## config.mk

```make
export PLATFORM = ihp-sg13g2
export DESIGN_NAME = toggle_event_rx_flat
export DESIGN_NICKNAME = d
export VERILOG_FILES = /design/src/rtl/toggle_event_rx_if.sv /design/src/rtl/toggle_event_rx.sv /design/src/flat_wrapper.sv
export SDC_FILE = /design/constraint.sdc
export NUM_CORES = 1
export LEC_CHECK = 0
export BUFFER_PORTS_ARGS = -buffer_cell sg13g2_buf_2
export CAP_MARGIN = 0
export CORE_AREA = 18 18 81 84
export DETAILED_ROUTE_END_ITERATION = 8
export DIE_AREA = 0 0 99 102
export GPL_TIMING_DRIVEN = 0
export PLACE_DENSITY_LB_ADDON = 0.2
export REMOVE_ABC_BUFFERS = 1
export SLEW_MARGIN = 20
export SYNTH_ARGS = -nofsm -noshare
export SYNTH_HDL_FRONTEND = slang
export SYNTH_SLANG_ARGS = --single-unit
```

## constraint.sdc

```tcl
create_clock -name clk -period 0.8 [get_ports clk]
set_input_delay 0.12 -clock clk [delete_from_list [all_inputs] [get_ports clk]]
set_output_delay 0.12 -clock clk [all_outputs]
set_load 0.02 [all_outputs]
```

## src/rtl/toggle_event_rx_if.sv

```systemverilog
// rtl/toggle_event_rx_if.sv - valid/ready event drain port carrying the pending count
interface toggle_event_rx_if #(
  parameter int CNT_W = 4
);
  logic             ev_valid;
  logic             ev_ready;
  logic [CNT_W-1:0] pending;

  modport master (output ev_valid, output pending, input ev_ready);
  modport slave  (input ev_valid, input pending, output ev_ready);
endinterface

```

## src/rtl/toggle_event_rx.sv

```systemverilog
// rtl/toggle_event_rx.sv - toggle-line receiver: resync, edge detect, saturating event queue
module toggle_event_rx #(
  parameter int SYNC_STAGES = 2,
  parameter int CNT_W       = 4,
  parameter bit INIT_LEVEL  = 1'b0
) (
  input  logic              clk,
  input  logic              rst_n,
  input  logic              toggle_i,
  output logic              event_pulse_o,
  output logic              overflow_o,
  input  logic              clr_overflow_i,
  toggle_event_rx_if.master ev_if
);

  localparam logic [CNT_W-1:0] CNT_MAX = '1;
  localparam logic [CNT_W-1:0] CNT_ONE = CNT_W'(1);

  logic             sync_out;
  logic             prev_q;
  logic             evt;
  logic             pop;
  logic             pulse_q;
  logic [CNT_W-1:0] pending_q;
  logic [CNT_W-1:0] pending_d;
  logic             overflow_q;
  logic             overflow_d;

  generate
    if (SYNC_STAGES == 0) begin : g_nosync
      assign sync_out = toggle_i;
    end else begin : g_sync
      logic [SYNC_STAGES-1:0] sync_q;

      // Chain resets to the sender's POR level so a matching line yields no spurious event.
      always_ff @(posedge clk or negedge rst_n) begin
        if (!rst_n) begin
          sync_q <= {SYNC_STAGES{INIT_LEVEL}};
        end else begin
          sync_q[0] <= toggle_i;
          for (int i = 1; i < SYNC_STAGES; i++) begin
            sync_q[i] <= sync_q[i-1];
          end
        end
      end

      assign sync_out = sync_q[SYNC_STAGES-1];
    end
  endgenerate

  assign evt            = sync_out ^ prev_q;
  assign ev_if.ev_valid = (pending_q != '0);
  assign ev_if.pending  = pending_q;
  assign pop            = ev_if.ev_valid & ev_if.ev_ready;
  assign event_pulse_o  = pulse_q;
  assign overflow_o     = overflow_q;

  // A drop sets overflow after the clear is applied, so set wins over a coincident clear.
  always_comb begin
    pending_d  = pending_q;
    overflow_d = overflow_q;
    if (clr_overflow_i) begin
      overflow_d = 1'b0;
    end
    if (evt && !pop) begin
      if (pending_q == CNT_MAX) begin
        overflow_d = 1'b1;
      end else begin
        pending_d = pending_q + CNT_ONE;
      end
    end else if (!evt && pop) begin
      pending_d = pending_q - CNT_ONE;
    end
  end

  always_ff @(posedge clk or negedge rst_n) begin
    if (!rst_n) begin
      prev_q     <= INIT_LEVEL;
      pulse_q    <= 1'b0;
      pending_q  <= '0;
      overflow_q <= 1'b0;
    end else begin
      prev_q     <= sync_out;
      pulse_q    <= evt;
      pending_q  <= pending_d;
      overflow_q <= overflow_d;
    end
  end

endmodule

```

## src/flat_wrapper.sv

```systemverilog
// flat-port wrapper written by rule: the top's interface ports become plain ports
module toggle_event_rx_flat 
#(
  parameter int SYNC_STAGES = 2,
  parameter int CNT_W       = 4,
  parameter bit INIT_LEVEL  = 1'b0
)
  (clk, rst_n, toggle_i, event_pulse_o, overflow_o, clr_overflow_i, ev_if_ev_valid, ev_if_pending, ev_if_ev_ready);
  toggle_event_rx_if #(.CNT_W(CNT_W)) ev_if_i ();
  input  logic clk;
  input  logic rst_n;
  input  logic toggle_i;
  output logic event_pulse_o;
  output logic overflow_o;
  input  logic clr_overflow_i;
  output wire logic [$bits(ev_if_i.ev_valid)-1:0] ev_if_ev_valid;
  output wire logic [$bits(ev_if_i.pending)-1:0] ev_if_pending;
  input wire logic [$bits(ev_if_i.ev_ready)-1:0] ev_if_ev_ready;
  assign ev_if_ev_valid = ev_if_i.ev_valid;
  assign ev_if_pending = ev_if_i.pending;
  assign ev_if_i.ev_ready = ev_if_ev_ready;
  toggle_event_rx #(.SYNC_STAGES(SYNC_STAGES), .CNT_W(CNT_W), .INIT_LEVEL(INIT_LEVEL)) u_core (.clk(clk), .rst_n(rst_n), .toggle_i(toggle_i), .event_pulse_o(event_pulse_o), .overflow_o(overflow_o), .clr_overflow_i(clr_overflow_i), .ev_if(ev_if_i));
endmodule
```

==> flow_summary.ini, run 1 <==
[status]
status = complete, but fails checks
violations = negative setup slack

[global_routing]
grt.total_usage_pct = 2.76
grt_pass1_wl_mm = 2.97
grt_pass1_vias = 458
overflow = 0
antenna_found_initial = 0
grt_max_degree = 9

[yosys]
synth_compound_area_share_pct = 10.4
synth_area_leaders = dfrbpq_1 50%, buf_8 5.3%, nand2b_1 5.1%
synth-simple-area-share_pct = 29.3
synth_comb_area_leader = simple AND/OR/NAND/NOR gates
ys_types = 20
netlist_instances = 51
yosysSeqAreaShare_pct = 49.8
yosysTopAreaCellShare_pct = 49.8
ys_seq_elements = 9
synth_top_cell_by_area = dfrbpq_1
yosys-mux-area-fraction_pct = 0
synth_xor_area_share_pct = 1.64
yosys_warnings = 1
synth_area_per_cell_um2 = 17.4
syn-cell-area_um2 = 885

[drt]
remaining_drc_errors = 0
drtIter0Drc = 29
dr_total_vias = 447
avgViaCountPerCell = 5.81
wire_per_inst_um = 23.9
ant_nets = 0
first_pass_iters = 2
routed_wl_mm = 1.84

[worst_setup_path]
arrival_ps = 960
start_kind = register
worstPathMaxFanout = 7
critPathCaptureType = register
cp.required_ps = 830
r2r_slack_ps = -130
critPathKind = register to register

[timing]
hold_viol = 0
maxSlewViolCount = 0
whs_ps = 46.0
worstMarginPinSlew_ps = 213
rsz0062_at_grt = yes
relSlewSlack_pct = 91.5
period_needed_ps = 932
setup_viol_count_final = 6
worst_slack_ps = -132
finalCritPeriodShare_pct = 116
drv_fanout = 0
max_clock_freq_mhz = 1070
finClkSkew_ps = 1.68

[floorplanning]
initial_core_util_pct = 22.1
pin_count = 12
rows = 17
chipWidth_um = 99
die_height_um = 102
design.core.area_mm2 = 0.00401
tap_cells = 0
dieArea_mm2 = 0.0101

[clock_tree]
clkLatencyLatePin_ps = 150
htreeDepth = 1
root_buffer = buf_2
cts_tree = done
cts.sinks = 9
clk_path_buf_depth = 2
numCtsBuffers = 3
clk_pin_slew_ps = 50

[placement]
numPortBuffers = 11
globalplace.congestion = 0.452
pre_cts_ws_ps = -325
dpl.hpwl_mm = 1.30

[power_and_ir_drop]
ir_drop_v = 0.00841
power.density_mw_per_mm2 = 1470
leakage_nw = 185

[cells_and_area]
n_antenna_cell = 0
area_growth_pct = 28.3
final_net_count = 83
layout-drive-gt1-share_pct = 36.4

[min_path]
hold_class = input port to register

[job]
cap_violations = 0
registers in the layout (all words and copies together), names as in the netlist:
name and count:
u_core.g_sync.sync_q 2, u_core.event_pulse_o 1, u_core.prev_q 1, u_core.overflow_o 1, u_core.ev_if.pending 4
path summary, 6_finish.rpt:
path                                         startpoint                      end  depth (start not counted)
max in group asynchronous                         rst_n        u_core.overflow_o                          2
worst min-delay path                           toggle_i  u_core.g_sync.sync_q[0]                          1
min in group asynchronous                         rst_n            u_core.prev_q                          1
worst min register to register  u_core.g_sync.sync_q[0]  u_core.g_sync.sync_q[1]                          0
worst max-delay path            u_core.g_sync.sync_q[1]  u_core.ev_if.pending[1]                          6
worst max register to register  u_core.g_sync.sync_q[1]  u_core.ev_if.pending[1]                          6
final cells by class:
cell class                      instances  area (um^2)
Clock buffer                            3         27.2
Multi-Input combinational cell         36          383
Inverter                                3         16.3
Clock inverter                          1         5.44
Timing Repair Buffer                   25          258
Sequential cell                         9          446
Fill cell                             273         2870
metal layers:
layer   up-vias  track usage [%]  routed length [um]
Metal4        0                0                  11
Metal5        -                0                   0
Metal2      205             7.52                1060
Metal1      238                -                   -
Metal3        4             3.90                 774
synthesized netlist by cell type:
cell type  n
a22oi_1    2
nor2_1     2
xor2_1     1
nor4_2     1
nor2b_1    2
inv_1      3
buf_8      2
nor4_1     1
o21ai_1    3
nand2b_1   5
a21oi_1    2
nand3b_1   2
nor3_1     3
nand2_1    2
a21o_1     2
buf_4      1
nand3_1    4
or3_1      1
dfrbpq_1   9
nand4_1    3
metrics by stage:
stage	util [%]	cell area (um^2)	cells	setup TNS [ps]	power, W
finish	28.3	1140	77	-463	0.00167
global route	28.3	1140	77	-961	0.00178
CTS	26.7	1070	73	-569	0.00156
detailed placement	24.1	967	65	-1100	0.00131
global placement	23.0	924	59	-1400	0.00127
floorplan	-	824	48	-500	0.00110
critical path, stage by stage (launching register included):
cell      delay [ps]
dfrbpq_1         190
xor2_1           100
buf_2             90
buf_8             80
nand2b_2         130
or3_1            170
nand4_1           50
layout by cell type, fill, tap and decap left out:
cell type / netlist / final
nor3_1: 3 / 2
buf_1: 0 / 7
inv_1: 3 / 4
nor2b_1: 2 / 1
nor2_1: 2 / 2
nand2_1: 2 / 2
xor2_1: 1 / 1
or3_1: 1 / 1
a21oi_1: 2 / 2
nor2b_2: 0 / 1
nand4_1: 3 / 3
dfrbpq_1: 9 / 6
nor4_2: 1 / 1
nor4_1: 1 / 1
nand3b_1: 2 / 2
nor3_2: 0 / 1
a22oi_1: 2 / 2
nand2b_2: 0 / 1
a21o_1: 2 / 2
dfrbpq_2: 0 / 3
buf_8: 2 / 3
o21ai_1: 3 / 3
nand2b_1: 5 / 4
nand3_1: 4 / 4
buf_2: 0 / 18
cells by family (layout without fill, tap and decap cells):
family,after synthesis,in the layout
AND/OR/NAND/NOR,26,26
AO/OA/AOI/OAI,9,9
flip-flops,9,9
buffers and inverters,6,32
XOR/XNOR,1,1
power by group:
part / internal, W / total, W / switching (W)
Combinational: 0.000342 / 0.000699 / 0.000357
Clock: 0.0000780 / 0.000169 / 0.0000911
Sequential: 0.000741 / 0.000801 / 0.0000600
repair_timing:
item | 4_1_cts | 5_1_grt
resized for setup | 11 | 5
hold buffers | 0 | 0
endpoints found under the setup margin | 7 | 6
pin swaps | 3 | 6
setup buffers | 4 | 4
Note: power is estimated with default switching activity, not from simulation.
==> run 2, diff against run 1 <==
- PLACE_DENSITY_LB_ADDON: 0.2 -> not set
==> run 2 against run 1 <==
  * The run still ends with negative setup slack unresolved
  * First-iteration DRC count increased by 100%
  * Largest cell class unchanged
  * Via count increased by 3.8%
  * Clock power about the same
  * Largest power group unchanged
  * Design area unchanged
  * Critical path type unchanged
  * Wire length decreased by 1.4%
  * Global-route usage decreased by 0.37 points
  * Die area unchanged
  * Register-to-register slack about the same
==> flow_summary.ini, run 2 (synthesis results as in run 1) <==
[timing]
finalCritPeriodShare_pct = 117
rsz0062_at_grt = yes
whs_ps = 45.0
drv_fanout = 0
period_needed_ps = 935
worstMarginPinSlew_ps = 211
worst_slack_ps = -135
hold_viol = 0
relSlewSlack_pct = 91.6
tns_ps = -461
finClkSkew_ps = 1.82
max_clock_freq_mhz = 1070
setup_viol_count_final = 6
maxSlewViolCount = 0

[placement]
numPortBuffers = 11
dp_cells = 65
globalplace.congestion = 0.481
pre_cts_ws_ps = -210
dpl.hpwl_mm = 1.19

[global_routing]
grt_pass1_wl_mm = 2.64
grt_max_degree = 9
overflow = 0
antenna_found_initial = 0
grt_pass1_vias = 438
grt.total_usage_pct = 2.40

[floorplanning]
die_height_um = 102
rows = 17
dieArea_mm2 = 0.0101
design.core.area_mm2 = 0.00401
initial_core_util_pct = 22.1
chipWidth_um = 99
pin_count = 12
tap_cells = 0

[min_path]
holdPathStages = 1
worstHoldStart = toggle_i
hold_end = u_core.g_sync.sync_q[0]
hold_class = input port to register

[clock_tree]
clk_pin_slew_ps = 50
cts_tree = done
clk_path_buf_depth = 2
cts.sinks = 9
clkLatencyLatePin_ps = 150
root_buffer = buf_2
numCtsBuffers = 3
htreeDepth = 1
ctsHoldBuffers = 0

[drt]
dr_total_vias = 464
remaining_drc_errors = 0
drtIter0Drc = 58
first_pass_iters = 4
wire_per_inst_um = 23.0
routed_wl_mm = 1.82
ant_nets = 0
avgViaCountPerCell = 5.87

[worst_setup_path]
ff2ff_path_depth = 6
start_kind = register
critPathKind = register to register
r2r-start = u_core.prev_q
r2r_slack_ps = -130
arrival_ps = 970
worstPathMaxFanout = 8
r2r_end = u_core.ev_if.pending[2]
critPathCaptureType = register
cp.required_ps = 830

[job]
cap_violations = 0

[status]
violations = negative setup slack
status = complete, but fails checks

[power_and_ir_drop]
leakage_nw = 183
ir_drop_v = 0.00372
power.density_mw_per_mm2 = 1480

[cells_and_area]
area_growth_pct = 28.3
layout_common_cells = 17 x buf_2, 11 x buf_1, 5 x dfrbpq_1
final_net_count = 85
final_cells = 79
largest_reg_flops = 4
fillCellCount = 282
fin_util_pct = 28.3
n_antenna_cell = 0
layout-drive-gt1-share_pct = 35.4
layout_commonest_cell = buf_2
[run 2: changes by cell type in the layout (fill, tap and decap cells not counted)]
cell / before / now
buf_1: 7 / 11
inv_2: 0 / 1
buf_8: 3 / 2
buf_2: 18 / 17
inv_1: 4 / 3
dfrbpq_2: 3 / 4
dfrbpq_1: 6 / 5
[run 2: worst max-delay path: stages (launching register included)]
cell and delay, ps:
dfrbpq_1 190, xor2_1 130, buf_2 150, buf_1 90, nand4_1 120, o21ai_1 70
a22oi_1 80
[run 2: worst max-delay path by stage]
stage                                  startpoint  cells past startpoint                 endpoint  slack [ps]
after floorplan           u_core.g_sync.sync_q[1]                      4  u_core.ev_if.pending[1]        -150
after detailed placement  u_core.ev_if.pending[1]                      5  u_core.ev_if.pending[0]        -210
after global routing      u_core.g_sync.sync_q[1]                      6  u_core.ev_if.pending[2]        -200
final                               u_core.prev_q                      6  u_core.ev_if.pending[2]        -130
after global placement    u_core.g_sync.sync_q[1]                      4  u_core.ev_if.pending[1]        -270
after CTS                           u_core.prev_q                      5  u_core.ev_if.pending[1]        -130
[run 2: area by class of cell]
class,count,area [um^2],area share (%)
multi-input combinational,36,383,33.7
clock buffer,3,27.2,2.40
inverter,3,18.1,1.60
clock inverter,1,5.44,0.479
timing repair buffer,27,254,22.4
sequential,9,448,39.5
[run 2: layer usage]
metal | wire length, um | part of all wire, % | global-route usage [%]
Metal4 | 45 | 2.5 | 0
Metal5 | 0 | 0 | 0
Metal3 | 772 | 43 | 3.79
Metal2 | 998 | 55 | 6.02
[run 2: repair_timing]
item	CTS	global route
setup endpoints to repair	7	7
setup buffers	7	3
resized for setup	10	4
pin swaps	6	4
cloned	0	0
[run 2: report_power, final]
part / internal, W / total, W / switching (W)
registers: 0.000742 / 0.000795 / 0.0000529
logic: 0.000346 / 0.000710 / 0.000364
clock network: 0.0000781 / 0.000172 / 0.0000933
[run 2: per-stage QoR]
step / total power, W / cell area [um^2]
2_1_floorplan: 0.00110 / 824
3_3_place_gp: 0.00124 / 924
3_5_place_dp: 0.00130 / 967
4_1_cts: 0.00161 / 1090
5_1_grt: 0.00176 / 1140
6_report: 0.00168 / 1140
==> run 3, diff against run 2 <==
- PLACE_DENSITY: not set -> 0.38
- SETUP_SLACK_MARGIN: not set -> 0.02
==> run 3 against run 2 <==
  * The flow still finishes with violations (negative setup slack)
  * Critical path depth increased by 1
  * Fmax decreased by 1.8%
  * Worst setup slack got worse by 17 ps
  * Critical path type unchanged
  * Largest power group unchanged
  * Highest routed layer unchanged
==> flow_summary.ini, run 3 (synthesis results as in run 1) <==
[cells_and_area]
fillCellCount = 287
final_net_count = 86
largest_reg_flops = 4
n_antenna_cell = 0
layout_common_cells = 20 x buf_2, 8 x buf_1, 5 x dfrbpq_1
area_growth_pct = 31.6
layout-drive-gt1-share_pct = 38.8
layout_commonest_cell = buf_2

[clock_tree]
root_buffer = buf_2
clkLatencyLatePin_ps = 150
numCtsBuffers = 3
clk_path_buf_depth = 2
clk_pin_slew_ps = 50
cts.sinks = 9
cts_tree = done
htreeDepth = 1

[worst_setup_path]
worstPathMaxFanout = 6
critPathKind = register to register
critPathCaptureType = register
cp.required_ps = 820
r2r_slack_ps = -150
r2r-start = u_core.g_sync.sync_q[1]
r2r_end = u_core.ev_if.pending[1]
startpoint = u_core.g_sync.sync_q[1]
crit_end = u_core.ev_if.pending[1]
cp_top_family = buffers and inverters
start_kind = register
critPathBufInv = 3
crit_chain = xor2_1 > buf_2 > buf_8 > buf_1 > nor4_2 > a21oi_1 > nand4_1
cpPeakStageDelay_ps = 190
ff2ff_path_depth = 7
worst-path-stages = 7
arrival_ps = 970
crit_path_top_delay_cell = dfrbpq_2

[global_routing]
antenna_found_initial = 0
grt_pass1_wl_mm = 2.99
overflow = 0
grt.total_usage_pct = 2.70
grt_max_degree = 9
grt_pass1_vias = 489

[placement]
globalplace.congestion = 0.452
dpl.hpwl_mm = 1.21
numPortBuffers = 11

[power_and_ir_drop]
ir_drop_v = 0.00854
power.density_mw_per_mm2 = 1450
leakage_nw = 181

[min_path]
hold_class = input port to register

[drt]
drtIter0Drc = 42
ant_nets = 0
dr_total_vias = 464
first_pass_iters = 4
routed_wl_mm = 1.88
wire_per_inst_um = 23.5
remaining_drc_errors = 0
avgViaCountPerCell = 5.80

[timing]
whs_ps = 51.0
setup_viol_count_final = 5
relSlewSlack_pct = 91.2
rsz0062_at_grt = yes
tns_ps = -507
worst_slack_ps = -152
finalCritPeriodShare_pct = 119
finClkSkew_ps = 0.114
max_clock_freq_mhz = 1050
hold_viol = 0
drv_fanout = 0
period_needed_ps = 952
worstMarginPinSlew_ps = 220
maxSlewViolCount = 0

[floorplanning]
dieArea_mm2 = 0.0101
tap_cells = 0
pin_count = 12
initial_core_util_pct = 22.1
design.core.area_mm2 = 0.00401
chipWidth_um = 99
rows = 17
die_height_um = 102

[status]
status = complete, but fails checks
violations = negative setup slack

[job]
cap_violations = 0
-- run 3: metrics by stage --
step	instances	area, um^2	total power (W)	util, %	setup slack, ps
2_1_floorplan	48	824	0.00110	-	-145
3_3_place_gp	59	924	0.00127	23.0	-346
3_5_place_dp	65	967	0.00129	24.1	-296
4_1_cts	79	1120	0.00162	28.1	-140
5_1_grt	80	1160	0.00179	29.0	-195
6_report	80	1160	0.00169	29.0	-152
-- run 3: per-layer routing --
metal	global-route usage, %	wire length, um	vias up
Metal5	0	0	-
Metal4	0	34	0
Metal3	3.64	661	8
Metal2	7.57	1180	210
Metal1	-	-	246
-- run 3: worst reg2reg max path, stage by stage (launching register included) --
cell and delay [ps]:
dfrbpq_2 190, xor2_1 90, buf_2 100, buf_8 80
buf_1 70, nor4_2 40, a21oi_1 100, nand4_1 140
-- run 3: worst min-delay path by stage --
stage,startpoint,end,slack (ps),cells after the start
after floorplan,toggle_i,u_core.g_sync.sync_q[0],150,0
after global placement,u_core.g_sync.sync_q[0],u_core.g_sync.sync_q[1],190,0
after detailed placement,u_core.g_sync.sync_q[0],u_core.g_sync.sync_q[1],190,0
after CTS,toggle_i,u_core.g_sync.sync_q[0],50,1
after global routing,toggle_i,u_core.g_sync.sync_q[0],30,1
final,toggle_i,u_core.g_sync.sync_q[0],50,1
-- run 3: final cells by class --
cell class	instances	area, um^2	area share (%)
Clock buffer	3	27.2	2.34
Clock inverter	1	5.44	0.467
Inverter	3	16.3	1.40
Multi-Input combinational cell	36	385	33.0
Sequential cell	9	448	38.5
Timing Repair Buffer	28	283	24.3
-- run 3: repair_timing --
action	CTS	global route
hold buffers	0	0
setup buffers	10	1
resized for setup	13	7
setup endpoints to repair	8	7
pin swaps	6	7
-- run 3: where the power goes --
group	internal (W)	switching (W)	total, W
sequential	0.000743	0.0000777	0.000821
clock	0.0000780	0.0000888	0.000167
combinational	0.000355	0.000348	0.000704
